This run uses the ASAP7 PDK with modified .lib files. The gates' delay, capacitance and power values were changed, so the results differ from those of the original ASAP7. The other PDK files (.lef, .gds, wire RC) are unchanged.

File: src/rtl/reorder_buffer.sv
// 16-entry reorder buffer: in-order issue at tail, out-of-order completion via the
// result broadcast, in-order commit at head, and a full flush on a mispredicted branch.
module reorder_buffer (
    input  logic        clk,
    input  logic        rst,
    input  logic        rdy,
    input  logic        issue_valid,
    input  logic [4:0]  issue_rd,
    input  logic        issue_is_br,
    output logic        rob_full,
    output logic        upd,
    output logic [3:0]  upd_idx,
    output logic [4:0]  upd_rd,
    input  logic        cdb_valid,
    input  logic [3:0]  cdb_idx,
    input  logic [31:0] cdb_val,
    input  logic        cdb_mispred,
    input  logic [31:0] cdb_target,
    input  logic [3:0]  q1_idx,
    input  logic [3:0]  q2_idx,
    output logic        q1_ready,
    output logic        q2_ready,
    output logic [31:0] q1_val,
    output logic [31:0] q2_val,
    output logic        write,
    output logic [3:0]  write_idx,
    output logic [4:0]  write_rd,
    output logic [31:0] new_val,
    output logic        jp_wrong,
    output logic [31:0] redirect_pc,
    output logic [3:0]  dbg_head,
    output logic [3:0]  dbg_tail,
    output logic [4:0]  dbg_count
);

    logic [15:0] busy_q, busy_d, ready_q, ready_d;
    logic [15:0] is_br_q, is_br_d, mispred_q, mispred_d;
    logic [4:0]  rd_q [16];
    logic [4:0]  rd_d [16];
    logic [31:0] val_q [16];
    logic [31:0] val_d [16];
    logic [31:0] target_q [16];
    logic [31:0] target_d [16];
    logic [3:0]  head_q, head_d, tail_q, tail_d;
    logic [4:0]  count_q, count_d;

    logic accept, commit, q1_hit, q2_hit;

    // Handshakes are combinational in the cycle they occur; nothing is accepted
    // while rst is high so the flops and the strobes agree during reset.
    assign rob_full = !rst && (count_q == 5'd16);
    assign commit   = !rst && rdy && (count_q != 5'd0) && ready_q[head_q];
    assign jp_wrong = commit && is_br_q[head_q] && mispred_q[head_q];
    assign accept   = !rst && rdy && issue_valid && (count_q != 5'd16) && !jp_wrong;

    assign upd         = accept;
    assign upd_idx     = tail_q;
    assign upd_rd      = issue_rd;
    assign write       = commit;
    assign write_idx   = head_q;
    assign write_rd    = rd_q[head_q];
    assign new_val     = val_q[head_q];
    assign redirect_pc = jp_wrong ? target_q[head_q] : 32'd0;

    // Operand lookup with same-cycle bypass from the broadcast bus.
    assign q1_hit   = cdb_valid && (cdb_idx == q1_idx) && busy_q[q1_idx];
    assign q2_hit   = cdb_valid && (cdb_idx == q2_idx) && busy_q[q2_idx];
    assign q1_ready = ready_q[q1_idx] || q1_hit;
    assign q2_ready = ready_q[q2_idx] || q2_hit;
    assign q1_val   = q1_hit ? cdb_val : (ready_q[q1_idx] ? val_q[q1_idx] : 32'd0);
    assign q2_val   = q2_hit ? cdb_val : (ready_q[q2_idx] ? val_q[q2_idx] : 32'd0);

    assign dbg_head  = head_q;
    assign dbg_tail  = tail_q;
    assign dbg_count = count_q;

    always_comb begin
        busy_d    = busy_q;
        ready_d   = ready_q;
        is_br_d   = is_br_q;
        mispred_d = mispred_q;
        rd_d      = rd_q;
        val_d     = val_q;
        target_d  = target_q;
        head_d    = head_q;
        tail_d    = tail_q;
        count_d   = count_q;
        if (rst) begin
            busy_d    = '0;
            ready_d   = '0;
            mispred_d = '0;
            is_br_d   = '0;
            head_d    = '0;
            tail_d    = '0;
            count_d   = '0;
        end else if (jp_wrong) begin
            // Flush wipes everything younger than the branch, including this cycle's traffic.
            busy_d  = '0;
            ready_d = '0;
            head_d  = '0;
            tail_d  = '0;
            count_d = '0;
        end else begin
            if (cdb_valid && rdy && busy_q[cdb_idx]) begin
                ready_d[cdb_idx]   = 1'b1;
                val_d[cdb_idx]     = cdb_val;
                mispred_d[cdb_idx] = cdb_mispred;
                target_d[cdb_idx]  = cdb_target;
            end
            if (commit) begin
                busy_d[head_q]  = 1'b0;
                ready_d[head_q] = 1'b0;
                head_d          = head_q + 4'd1;
            end
            if (accept) begin
                busy_d[tail_q]    = 1'b1;
                ready_d[tail_q]   = 1'b0;
                mispred_d[tail_q] = 1'b0;
                is_br_d[tail_q]   = issue_is_br;
                rd_d[tail_q]      = issue_rd;
                tail_d            = tail_q + 4'd1;
            end
            count_d = count_q + {4'd0, accept} - {4'd0, commit};
        end
    end

    always_ff @(posedge clk) begin
        busy_q    <= busy_d;
        ready_q   <= ready_d;
        is_br_q   <= is_br_d;
        mispred_q <= mispred_d;
        rd_q      <= rd_d;
        val_q     <= val_d;
        target_q  <= target_d;
        head_q    <= head_d;
        tail_q    <= tail_d;
        count_q   <= count_d;
    end

endmodule

File: config.mk
export PLATFORM = asap7
export DESIGN_NAME = reorder_buffer
export DESIGN_NICKNAME = d
export VERILOG_FILES = /design/src/rtl/reorder_buffer.sv
export SDC_FILE = /design/constraint.sdc
export NUM_CORES = 2
export LEC_CHECK = 0
export ABC_AREA = 1
export BC_NLDM_LIB_FILES = /design/modified/asap7sc7p5t_AO_RVT_FF_nldm_211120.lib /design/modified/asap7sc7p5t_INVBUF_RVT_FF_nldm_220122.lib /design/modified/asap7sc7p5t_OA_RVT_FF_nldm_211120.lib /design/modified/asap7sc7p5t_SIMPLE_RVT_FF_nldm_211120.lib /design/modified/asap7sc7p5t_SEQ_RVT_FF_nldm_220123.lib
export BUFFER_PORTS_ARGS = -buffer_cell BUFx2_ASAP7_75t_R
export CAP_MARGIN = 15
export CORE_MARGIN = 3
export CORE_UTILIZATION = 32
export CORNER = BC
export DETAILED_ROUTE_END_ITERATION = 16
export HOLD_SLACK_MARGIN = 3.0
export RECOVER_POWER = 100
export SKIP_CTS_REPAIR_TIMING = 1
export SYNTH_ARGS = -nofsm -noshare
export SYNTH_HDL_FRONTEND = slang
export SYNTH_SLANG_ARGS = --single-unit
File: constraint.sdc
# times in ps, capacitances in fF
create_clock -name clk -period 320 [get_ports clk]
set_input_delay 64 -clock clk [delete_from_list [all_inputs] [get_ports clk]]
set_output_delay 64 -clock clk [all_outputs]
set_load 2 [all_outputs]
File: asap7_excerpts/config.mk
# From asap7/config.mk (excerpt)
# A value set with ?= is a default, which the design's own settings replace.
export DONT_USE_CELLS          = *x1p*_ASAP7* *xp*_ASAP7*
export DONT_USE_CELLS          += SDF* ICG*
export IO_PLACER_H             ?= M4
export IO_PLACER_V             ?= M5
export MIN_ROUTING_LAYER       ?= M2
export MIN_CLK_ROUTING_LAYER   ?= M4
export MAX_ROUTING_LAYER       ?= M7
File: asap7_excerpts/tech.lef
# From asap7/lef/asap7_tech_1x_201209.lef (excerpt)
LAYER M2
  TYPE ROUTING ;
  DIRECTION HORIZONTAL ;
  WIDTH 0.018 ;
  PITCH 0.045 0.036 ;
END M2
LAYER M3
  TYPE ROUTING ;
  DIRECTION VERTICAL ;
  PITCH 0.036 ;
  WIDTH 0.018 ;
END M3
LAYER M4
  TYPE ROUTING ;
  DIRECTION HORIZONTAL ;
  PITCH 0.048 ;
  WIDTH 0.024 ;
END M4
LAYER M5
  TYPE ROUTING ;
  DIRECTION VERTICAL ;
  PITCH 0.048 ;
  WIDTH 0.024 ;
END M5
LAYER M6
  TYPE ROUTING ;
  DIRECTION HORIZONTAL ;
  PITCH 0.064 ;
  WIDTH 0.032 ;
END M6
LAYER M7
  TYPE ROUTING ;
  DIRECTION VERTICAL ;
  PITCH 0.064 ;
  WIDTH 0.032 ;
  TYPE ROUTING ;
  DIRECTION VERTICAL ;
END M7
# From asap7/lef/asap7sc7p5t_28_R_1x_220121a.lef (excerpt)
SITE asap7sc7p5t
  CLASS CORE ;
  SIZE 0.054 BY 0.270 ;
END asap7sc7p5t
File: asap7_excerpts/setRC.tcl
# From asap7/setRC.tcl (excerpt)
# Resistance in kohm and capacitance in fF, per um of wire. Final timing uses extracted values instead.
set_layer_rc -layer M2 -resistance 4.62311E-02 -capacitance 1.84542E-01
set_layer_rc -layer M3 -resistance 3.63251E-02 -capacitance 1.53955E-01
set_layer_rc -layer M4 -resistance 2.03083E-02 -capacitance 1.89434E-01
set_layer_rc -layer M5 -resistance 1.93005E-02 -capacitance 1.71593E-01
set_layer_rc -layer M6 -resistance 1.18619E-02 -capacitance 1.76146E-01
set_layer_rc -layer M7 -resistance 1.25311E-02 -capacitance 1.47030E-01
set_wire_rc -signal -resistance 3.23151E-02 -capacitance 1.73323E-01
set_wire_rc -clock -resistance 5.13971E-02 -capacitance 1.44549E-01
File: asap7_excerpts/modified/cells.lib
/* modified .lib: these are not the original PDK's values */
/* An excerpt, not the whole library; the values are the modified ones that the flow read. It holds,
   for a selection of cell families, the type with the most total area after synthesis. It also
   covers part of the worst setup path after layout. Some of that path's arcs have their delay
   table, with only the index points near the path's slews and loads. Of an arc's conditions, only
   those that set its delay on the path are kept. The other tables are samples, cut to their first
   index points. Units and nominal conditions, the same in each file, are given once. Other cells,
   attributes and tables are omitted. */
/* /design/modified/asap7sc7p5t_AO_RVT_FF_nldm_211120.lib (modified) */
library (asap7sc7p5t_AO_RVT_FF_nldm_211120) {
  delay_model : table_lookup;
  capacitive_load_unit (1,ff);
  leakage_power_unit : "1pW";
  time_unit : "1ps";
  voltage_unit : "1V";
  input_threshold_pct_fall : 50;
  input_threshold_pct_rise : 50;
  nom_voltage : 0.77;
  output_threshold_pct_fall : 50;
  output_threshold_pct_rise : 50;
  slew_lower_threshold_pct_fall : 10;
  slew_lower_threshold_pct_rise : 10;
  slew_upper_threshold_pct_fall : 90;
  slew_upper_threshold_pct_rise : 90;
  lu_table_template (delay_template_7x7_x1) {
    variable_1 : input_net_transition;
    variable_2 : total_output_net_capacitance;
  }
  power_lut_template (power_template_7x7_x1) {
    variable_1 : input_transition_time;
    variable_2 : total_output_net_capacitance;
  }
  cell (AO21x1_ASAP7_75t_R) {
    area : 0.08748;
    leakage_power () {
      value : 93.4972;
    }
    pin (Y) {
      direction : output;
      function : "(A1 * A2) + (B)";
      max_capacitance : 46.08;
      timing () {
        related_pin : "A1";
        timing_sense : positive_unate;
        timing_type : combinational;
        cell_rise (delay_template_7x7_x1) {
          index_1 ("5, 10, 20");
          index_2 ("0.72, 1.44, 2.88");
          values ( \
            "13.6591, 16.1789, 20.6923", \
            "14.6317, 17.1556, 21.663", \
            "16.242, 18.8121, 23.3674" \
          );
        }
      }
      internal_power () {
        related_pin : "B";
        when : "(!A1 * !A2)";
        rise_power (power_template_7x7_x1) {
          index_1 ("5, 10, 20");
          index_2 ("0.72, 1.44, 2.88");
          values ( \
            "0.134528, 0.140857, 0.146345", \
            "0.128069, 0.133276, 0.138957", \
            "0.124286, 0.129007, 0.135006" \
          );
        }
      }
    }
    pin (A1) {
      direction : input;
      capacitance : 0.632408;
    }
    pin (A2) {
      direction : input;
      capacitance : 0.646856;
    }
    pin (B) {
      direction : input;
      capacitance : 0.647152;
    }
  }
}
/* /design/modified/asap7sc7p5t_INVBUF_RVT_FF_nldm_220122.lib (modified) */
library (asap7sc7p5t_INVBUF_RVT_FF_nldm_211120) {
  lu_table_template (delay_template_7x7_x1) {
    variable_1 : input_net_transition;
    variable_2 : total_output_net_capacitance;
  }
  cell (BUFx2_ASAP7_75t_R) {
    area : 0.0729;
    leakage_power () {
      value : 75.6714;
    }
    pin (Y) {
      direction : output;
      function : "A";
      max_capacitance : 92.16;
      timing () {
        related_pin : "A";
        timing_sense : positive_unate;
        timing_type : combinational;
        cell_fall (delay_template_7x7_x1) {
          index_1 ("10, 20");
          index_2 ("1.44, 2.88, 5.76");
          values ( \
            "12.6277, 14.4859, 17.6663", \
            "15.2532, 17.1187, 20.3014" \
          );
        }
      }
    }
    pin (A) {
      direction : input;
      capacitance : 0.663598;
    }
  }
  cell (BUFx6f_ASAP7_75t_R) {
    area : 0.1458;
    pin (Y) {
      direction : output;
      function : "A";
      max_capacitance : 184.32;
      timing () {
        related_pin : "A";
        timing_sense : positive_unate;
        timing_type : combinational;
        cell_fall (delay_template_7x7_x1) {
          index_1 ("20, 40, 80");
          index_2 ("46.08, 92.16");
          values ( \
            "29.3268, 44.6407", \
            "33.3319, 48.6435", \
            "39.0143, 54.3661" \
          );
        }
      }
    }
    pin (A) {
      direction : input;
      capacitance : 1.53313;
    }
  }
  cell (INVx1_ASAP7_75t_R) {
    area : 0.04374;
    leakage_power () {
      value : 31.3116;
    }
    pin (Y) {
      direction : output;
      function : "!A";
      max_capacitance : 46.08;
      timing () {
        related_pin : "A";
        timing_sense : negative_unate;
        timing_type : combinational;
        cell_rise (delay_template_7x7_x1) {
          index_1 ("5, 10");
          index_2 ("0.72, 1.44");
          values ( \
            "4.68473, 6.46604", \
            "6.01789, 7.98289" \
          );
        }
      }
    }
    pin (A) {
      direction : input;
      capacitance : 0.834134;
    }
  }
}
/* /design/modified/asap7sc7p5t_OA_RVT_FF_nldm_211120.lib (modified) */
library (asap7sc7p5t_OA_RVT_FF_nldm_211120) {
  lu_table_template (delay_template_7x7_x1) {
    variable_1 : input_net_transition;
    variable_2 : total_output_net_capacitance;
  }
  power_lut_template (power_template_7x7_x1) {
    variable_1 : input_transition_time;
    variable_2 : total_output_net_capacitance;
  }
  cell (OA21x2_ASAP7_75t_R) {
    area : 0.10206;
    leakage_power () {
      value : 99.4501;
    }
    pin (Y) {
      direction : output;
      function : "(A1 * B) + (A2 * B)";
      max_capacitance : 92.16;
      timing () {
        related_pin : "B";
        timing_sense : positive_unate;
        timing_type : combinational;
        when : "(A1 * A2)";
        cell_fall (delay_template_7x7_x1) {
          index_1 ("80, 160, 320");
          index_2 ("1.44, 2.88");
          values ( \
            "18.2673, 19.8006", \
            "23.9304, 25.6426", \
            "32.0696, 34.0243" \
          );
        }
      }
      internal_power () {
        related_pin : "B";
        when : "(!A1 * A2)";
        rise_power (power_template_7x7_x1) {
          index_1 ("5, 10");
          index_2 ("1.44, 2.88");
          values ( \
            "0.201201, 0.210512", \
            "0.195734, 0.204427" \
          );
        }
      }
    }
    pin (A1) {
      direction : input;
      capacitance : 0.878067;
    }
    pin (A2) {
      direction : input;
      capacitance : 0.920856;
    }
    pin (B) {
      direction : input;
      capacitance : 0.903576;
    }
  }
}
/* /design/modified/asap7sc7p5t_SIMPLE_RVT_FF_nldm_211120.lib (modified) */
library (asap7sc7p5t_SIMPLE_RVT_FF_nldm_250407) {
  lu_table_template (delay_template_7x7) {
    variable_1 : input_net_transition;
    variable_2 : total_output_net_capacitance;
  }
  cell (AND2x2_ASAP7_75t_R) {
    area : 0.08748;
    pin (Y) {
      direction : output;
      function : "(A * B)";
      max_capacitance : 92.16;
      timing () {
        related_pin : "B";
        timing_sense : positive_unate;
        timing_type : combinational;
        cell_fall (delay_template_7x7) {
          index_1 ("20, 40");
          index_2 ("5.76, 11.52, 23.04, 46.08");
          values ( \
            "18.3804, 23.5362, 33.52, 53.365", \
            "22.1159, 27.3297, 37.3152, 57.1598" \
          );
        }
      }
    }
    pin (A) {
      direction : input;
      capacitance : 0.712564;
    }
    pin (B) {
      direction : input;
      capacitance : 0.727034;
    }
  }
  cell (AND3x1_ASAP7_75t_R) {
    area : 0.08748;
    cell_leakage_power : 39.3342;
    leakage_power () {
      value : 39.3342;
    }
    pin (Y) {
      direction : output;
      function : "(A * B * C)";
      max_capacitance : 46.08;
    }
    pin (A) {
      direction : input;
      capacitance : 0.823186;
    }
    pin (B) {
      direction : input;
      capacitance : 0.771683;
    }
    pin (C) {
      direction : input;
      capacitance : 0.813225;
    }
  }
  cell (FAx1_ASAP7_75t_R) {
    area : 0.20412;
    cell_leakage_power : 101.801;
    leakage_power () {
      value : 101.801;
    }
    pin (CON) {
      direction : output;
      function : "(!A * !B) + (!A * !CI) + (!B * !CI)";
      max_capacitance : 46.08;
      timing () {
        related_pin : "A";
        timing_sense : negative_unate;
        timing_type : combinational;
        cell_rise (delay_template_7x7) {
          index_1 ("5, 10, 20");
          index_2 ("0.72, 1.44, 2.88");
          values ( \
            "14.0461, 17.826, 25.3027", \
            "15.4004, 19.193, 26.6919", \
            "17.8778, 21.6702, 29.188" \
          );
        }
      }
    }
    pin (SN) {
      direction : output;
      function : "(A * B * !CI) + (A * !B * CI) + (!A * B * CI) + (!A * !B * !CI)";
      max_capacitance : 46.08;
    }
    pin (A) {
      direction : input;
      capacitance : 3.02405;
    }
    pin (B) {
      direction : input;
      capacitance : 3.31813;
    }
    pin (CI) {
      direction : input;
      capacitance : 2.44391;
    }
  }
  cell (NAND2x1_ASAP7_75t_R) {
    area : 0.08748;
    cell_leakage_power : 50.3857;
    leakage_power () {
      value : 50.3857;
    }
    pin (Y) {
      direction : output;
      function : "(!A) + (!B)";
      max_capacitance : 46.08;
      timing () {
        related_pin : "A";
        timing_sense : negative_unate;
        timing_type : combinational;
        cell_rise (delay_template_7x7) {
          index_1 ("5, 10");
          index_2 ("0.72, 1.44, 2.88");
          values ( \
            "7.057, 8.87905, 12.4209", \
            "8.54852, 10.3815, 13.9474" \
          );
        }
      }
    }
    pin (A) {
      direction : input;
      capacitance : 1.24083;
    }
    pin (B) {
      direction : input;
      capacitance : 1.24263;
    }
  }
  cell (NOR2x1_ASAP7_75t_R) {
    area : 0.08748;
    cell_leakage_power : 44.9554;
    leakage_power () {
      value : 44.9554;
    }
    pin (Y) {
      direction : output;
      function : "(!A * !B)";
      max_capacitance : 46.08;
      timing () {
        related_pin : "A";
        timing_sense : negative_unate;
        timing_type : combinational;
        cell_rise (delay_template_7x7) {
          index_1 ("5, 10");
          index_2 ("0.72, 1.44");
          values ( \
            "5.4229, 6.93272", \
            "6.39697, 7.95498" \
          );
        }
      }
    }
    pin (A) {
      direction : input;
      capacitance : 1.13302;
    }
    pin (B) {
      direction : input;
      capacitance : 1.14836;
    }
  }
  cell (OR4x1_ASAP7_75t_R) {
    area : 0.10206;
    cell_leakage_power : 70.3388;
    leakage_power () {
      value : 70.3388;
    }
    pin (Y) {
      direction : output;
      function : "(A) + (B) + (C) + (D)";
      max_capacitance : 46.08;
      timing () {
        related_pin : "C";
        timing_sense : positive_unate;
        timing_type : combinational;
        cell_fall (delay_template_7x7) {
          index_1 ("5, 10, 20");
          index_2 ("1.44, 2.88");
          values ( \
            "22.0358, 25.7523", \
            "22.7311, 26.4517", \
            "24.1242, 27.8451" \
          );
        }
      }
    }
    pin (A) {
      direction : input;
      capacitance : 0.965687;
    }
    pin (B) {
      direction : input;
      capacitance : 0.902058;
    }
    pin (C) {
      direction : input;
      capacitance : 0.900131;
    }
    pin (D) {
      direction : input;
      capacitance : 0.926751;
    }
  }
  cell (XNOR2x2_ASAP7_75t_R) {
    area : 0.16038;
    cell_leakage_power : 152.821;
    leakage_power () {
      value : 152.821;
    }
    pin (Y) {
      direction : output;
      function : "(A * B) + (!A * !B)";
      max_capacitance : 92.16;
      timing () {
        related_pin : "A";
        timing_sense : non_unate;
        timing_type : combinational;
        cell_rise (delay_template_7x7) {
          index_1 ("5, 10");
          index_2 ("1.44, 2.88");
          values ( \
            "16.3809, 18.1721", \
            "17.2937, 19.0892" \
          );
        }
      }
    }
    pin (A) {
      direction : input;
      capacitance : 1.42856;
    }
    pin (B) {
      direction : input;
      capacitance : 1.33893;
    }
  }
}
/* /design/modified/asap7sc7p5t_SEQ_RVT_FF_nldm_220123.lib (modified) */
library (asap7sc7p5t_SEQ_RVT_FF_nldm_220123) {
  lu_table_template (delay_template_7x7) {
    variable_1 : input_net_transition;
    variable_2 : total_output_net_capacitance;
  }
  power_lut_template (passive_power_template_7x1) {
    variable_1 : input_transition_time;
  }
  cell (DFFHQNx1_ASAP7_75t_R) {
    area : 0.2916;
    leakage_power () {
      value : 93.4328;
    }
    pin (QN) {
      direction : output;
      function : "IQN";
      max_capacitance : 46.08;
    }
    pin (CLK) {
      direction : input;
      capacitance : 0.631632;
      internal_power () {
        when : "(!D * !QN)";
        fall_power (passive_power_template_7x1) {
          index_1 ("5, 10, 20");
          values ( \
            "0.773734, 0.767489, 0.76193" \
          );
        }
      }
    }
    pin (D) {
      direction : input;
      capacitance : 0.751833;
    }
    ff (IQN,IQNN) {
      clocked_on : "CLK";
      next_state : "!D";
    }
  }
  cell (DFFHQNx2_ASAP7_75t_R) {
    area : 0.30618;
    pin (QN) {
      direction : output;
      function : "IQN";
      max_capacitance : 92.16;
      timing () {
        related_pin : "CLK";
        timing_sense : non_unate;
        timing_type : rising_edge;
        cell_fall (delay_template_7x7) {
          index_1 ("10, 20");
          index_2 ("5.76, 11.52");
          values ( \
            "36.9635, 43.9147", \
            "38.9037, 45.8554" \
          );
        }
      }
    }
    pin (CLK) {
      direction : input;
      capacitance : 0.63157;
    }
    pin (D) {
      direction : input;
      capacitance : 0.752079;
    }
    ff (IQN,IQNN) {
      clocked_on : "CLK";
      next_state : "!D";
    }
  }
}
# results with the modified .lib
### The excerpt's cells in the synthesized netlist

Instances and area:

| cell | number | area (sq um) |
|---|---|---|
| DFFHQNx1 | 1,181 | 344.380 |
| AO21x1 | 1,572 | 137.519 |
| OA21x2 | 888 | 90.629 |
| NAND2x1 | 987 | 86.343 |
| INVx1 | 1,031 | 45.096 |
| BUFx2 | 588 | 42.865 |
| NOR2x1 | 183 | 16.009 |
| BUFx6f | 47 | 6.853 |
| AND3x1 | 67 | 5.861 |
| AND2x2 | 60 | 5.249 |
| OR4x1 | 37 | 3.776 |
| XNOR2x2 | 9 | 1.443 |
| FAx1 | 1 | 0.204 |
| other types (21) | 1,613 | 196.786 |
| total | 8,264 | 983.013 |

### Cell delays on the worst setup path of the routed design

Loads are pin plus wire capacitance. Wire resistance can move a delay away from a plain table lookup.

| launch | value |
|---|---|
| path type | flip-flop to output port |
| clock arrival at the launching flip-flop | 76.6 ps |

Arcs:

| cell | pins | transitions | input wire delay (ps) | input slew (ps) | fanout | load (fF) | arc delay (ps) |
|---|---|---|---|---|---|---|---|
| DFFHQNx2 | CLK to QN | rise to fall | 0.0 | 14.9 | 4 | 7.07 | 39.4 |
| AND2x2 | B to Y | fall to fall | 0.1 | 23.3 | 10 | 19.72 | 29.0 |
| BUFx6f | A to Y | fall to fall | 4.3 | 44.2 | 26 | 58.97 | 21.2 |
| OA21x2 | B to Y | fall to fall | 64.1 | 202.0 | 1 | 1.16 | 25.7 |
| OR4x1 | C to Y | fall to fall | 0.1 | 7.2 | 1 | 2.36 | 24.5 |
| BUFx2 | A to Y | fall to fall | 0.5 | 15.1 | 1 | 2.33 | 14.9 |

| at the end point | value |
|---|---|
| arrival time | 300.8 ps |
| data required time | 256.0 ps |
| slack | -44.8 ps |

# results with the modified .lib
==> flow_metrics.env <==
export IMPL_period_share_pct=114
export IMPL_htree_levels=2
export IMPL_violations="setup timing"
export IMPL_dieArea_um2=3770
export IMPL_finalSetupTns_ps=-2371
export IMPL_dp_hpwl_um=21500
export IMPL_worstPathArrival_ps=301
export IMPL_wl_m3_um=15000
export IMPL_p_sw_mw=3.42
export IMPL_m4_length_um=3550
export IMPL_grt_max_degree=55
export IMPL_totalPowerFinal_mw=12.6
export IMPL_area_delta_synth_final_pct=8.46
export IMPL_via_per_inst=8.47
export IMPL_m2_length_um=11400
export IMPL_internal_power_mw=9.15
export IMPL_clkTransAtPathRegs_ps=22
export IMPL_critical_path_top_delay_family="simple AND/OR/NAND/NOR gates"
export IMPL_skew_ps=13.4
export IMPL_fp_dieH_um=61.4
export IMPL_p_per_area_nw_per_um2=11800
export IMPL_core_area_um2=3050
export IMPL_synth_nets=8353
export IMPL_cts_buffer_depth=3
export IMPL_cts_root_buf="BUFx16f"
export IMPL_die_w_um=61.4
export IMPL_period_needed_ps=365
export IMPL_start_util_pct=32.2
export IMPL_stdcell_area_um2=1070
export IMPL_synth_warning_count=1
export IMPL_routed_wl_um=30900
export IMPL_path_cells="AND2x2, BUFx6f, OA21x2, OR4x1, BUFx2"
export IMPL_drive_above_1_share_pct=25.3
export IMPL_cts_tree="built"
export IMPL_drt_pass1_iter_count=5
export IMPL_placed_area_um2=1020
export IMPL_drtAntennaViolNets=0
export IMPL_p_sw_share_pct=27.2
export IMPL_outcome="complete, but fails checks"
export IMPL_synth_main_ff_cell="DFFHQNx1"
export IMPL_hold_violations=0
export IMPL_grt_total_usage_pct=9.33
export IMPL_crit_type="reg -> out"
export IMPL_num_vias=77353
export IMPL_drt_initial_drc_count=1521
export IMPL_setup_viol=131
export IMPL_pre_cts_slack_ps=-4.47
export IMPL_worstSkewPairLatency_ps=78
export IMPL_slowest_stage="DFFHQNx2"
export IMPL_max_freq_mhz=2740
export IMPL_ir_drop_v=0.00825
export IMPL_relSlewSlack_pct=35.4
export IMPL_p_clk_share_pct=40.3
export IMPL_cpPeakStageDelay_ps=39
export IMPL_synth_common_cells="AO21x1, DFFHQNx1, INVx1"
export IMPL_io_pin_count=253
export IMPL_overflow=0
export IMPL_required_ps=256
export IMPL_drc_errors=0
export IMPL_rsz0062_at_grt="true"
export IMPL_grt_pass1_wl_um=43200
export IMPL_crit_fanout=26
export IMPL_hold_slack_ps=9.31
export IMPL_cp_start_kind="flip-flop"
export IMPL_min_path_type="in -> reg"
export IMPL_slew_violations=0
export IMPL_synth_most_common_cell="AO21x1"
export IMPL_crit_path_end_kind="output pin"
export IMPL_p_leak_nw=638
export IMPL_antenna_cells=0
export IMPL_fill_cells=14105
export IMPL_synth_area_leaders="DFFHQNx1, AO21x1, OA21x2"
export IMPL_synth_top_area_share_pct=35.0
export IMPL_synth_area_leader_cell="DFFHQNx1"
export IMPL_synth_distinct_cells=34
export IMPL_cts_sinks=1181
export IMPL_nets=8553
export IMPL_ys_seq_area_share_pct=35.0
export IMPL_netlist_instances=8264
export IMPL_synth_area_um2=983
export IMPL_grt_pass1_vias=66678
export IMPL_syn_area_per_cell_um2=0.119
export IMPL_timing_final_ws_setup_ps=-44.8
export IMPL_gp_congestion=0.603
export IMPL_avgRoutedWirePerCell_um=3.39
export IMPL_cp_num_buf_inv=2
export IMPL_ys_seq_elements=1181
export IMPL_combPwrFrac_pct=11.3
export IMPL_portBuffers=252
export IMPL_cts_buffers=60
export IMPL_maxCapViolations=0
export IMPL_rows=204
export IMPL_async_flop_share_pct=0
export IMPL_worstMarginPinSlew_ps=207
export IMPL_pwr_share_seq_pct=48.4
## cell families after synthesis
kind of cell             count (synthesis)  share of synthesized area [%]
flip-flops                            1181                           35.0
XOR/XNOR                                12                          0.196
AO/OA/AOI/OAI                         3843                           40.7
AND/OR/NAND/NOR                       1424                           13.1
adder cells (fa/ha/maj)                  1                         0.0208
buffers and inverters                 1803                           11.0
## sequential cells by signal, summed over array words and instances, names as in the netlist
signal     flops
dbg_count      5
mispred_q     16
val_q        512
rd_q          80
target_q     512
dbg_head       4
dbg_tail       4
busy_q        16
is_br_q       16
ready_q       16
## per-layer routing
metal / GRT usage, % / share of wire, %
M2: 21.5 / 37
M3: 19.1 / 49
M4: 2.35 / 11
M5: 2.19 / 3.2
M6: 0 / 0
M7: 0 / 0.0065
## cell type report
cell class	count	area (µm²)	share of cell area [%]
Clock buffer	72	26.8	2.51
Timing Repair Buffer	906	92.4	8.67
Inverter	1034	45.8	4.30
Sequential cell	1181	345	32.3
Tap cell	614	17.9	1.68
Clock inverter	40	5.19	0.487
Timing Repair inverter	1	0.0583	0.00547
Multi-Input combinational cell	5280	534	50.0
## worst paths after layout
| kind | from | to | cells past startpoint | slack, ps |
|---|---|---|---|---|
| setup / recovery | dbg_head[2]$_SDFFE_PP0P_ | new_val[30] | 5 | -45 |
| hold / removal | cdb_target[30] | target_q[222]$_DFFE_PP_ | 3 | 9 |
| setup reg to reg | dbg_head[1]$_SDFFE_PP0P_ | val_q[40]$_DFFE_PP_ | 15 | -0.06 |
| hold reg to reg | target_q[477]$_DFFE_PP_ | target_q[477]$_DFFE_PP_ | 2 | 33 |
## power by group through the flow
stage / sequential, mW / clock, mW / combinational [mW]
2_1_floorplan: 6.29 / 0 / 1.09
3_3_place_gp: 6.30 / 0 / 1.38
3_5_place_dp: 6.30 / 0 / 1.38
4_1_cts: 6.10 / 5.09 / 1.38
5_1_grt: 6.08 / 5.25 / 1.47
6_report: 6.09 / 5.06 / 1.42
## worst min-delay path, stage by stage
cell,delay [ps]
BUFx2,9
BUFx2,12
OA21x2,11
## through the flow
stage          utilization (%)  cells
2_1_floorplan                -   8264
3_3_place_gp              33.3   8857
3_5_place_dp              33.3   8857
4_1_cts                   34.3   8969
5_1_grt                   35.0   9128
6_report                  35.0   9128
## cell usage in the layout, fill, tap and decap left out, types with 14 or more instances in the layout
cell / netlist / layout
AND2x2: 60 / 55
AND3x1: 67 / 65
AND4x1: 33 / 32
AO21x1: 1572 / 1572
AO22x1: 409 / 335
AO22x2: 0 / 74
AOI21x1: 134 / 134
BUFx12f: 2 / 21
BUFx2: 588 / 318
BUFx24: 0 / 56
BUFx3: 112 / 332
BUFx4f: 20 / 14
BUFx6f: 47 / 222
DFFHQNx1: 1181 / 1171
INVx1: 1031 / 1015
INVx2: 2 / 26
NAND2x1: 987 / 981
NAND2x2: 23 / 29
NOR2x1: 183 / 170
NOR2x2: 3 / 16
NOR3x1: 21 / 21
OA21x2: 888 / 888
OAI21x1: 673 / 673
OAI22x1: 154 / 154
OR4x1: 37 / 35
Power figures use the tool's default switching activity.
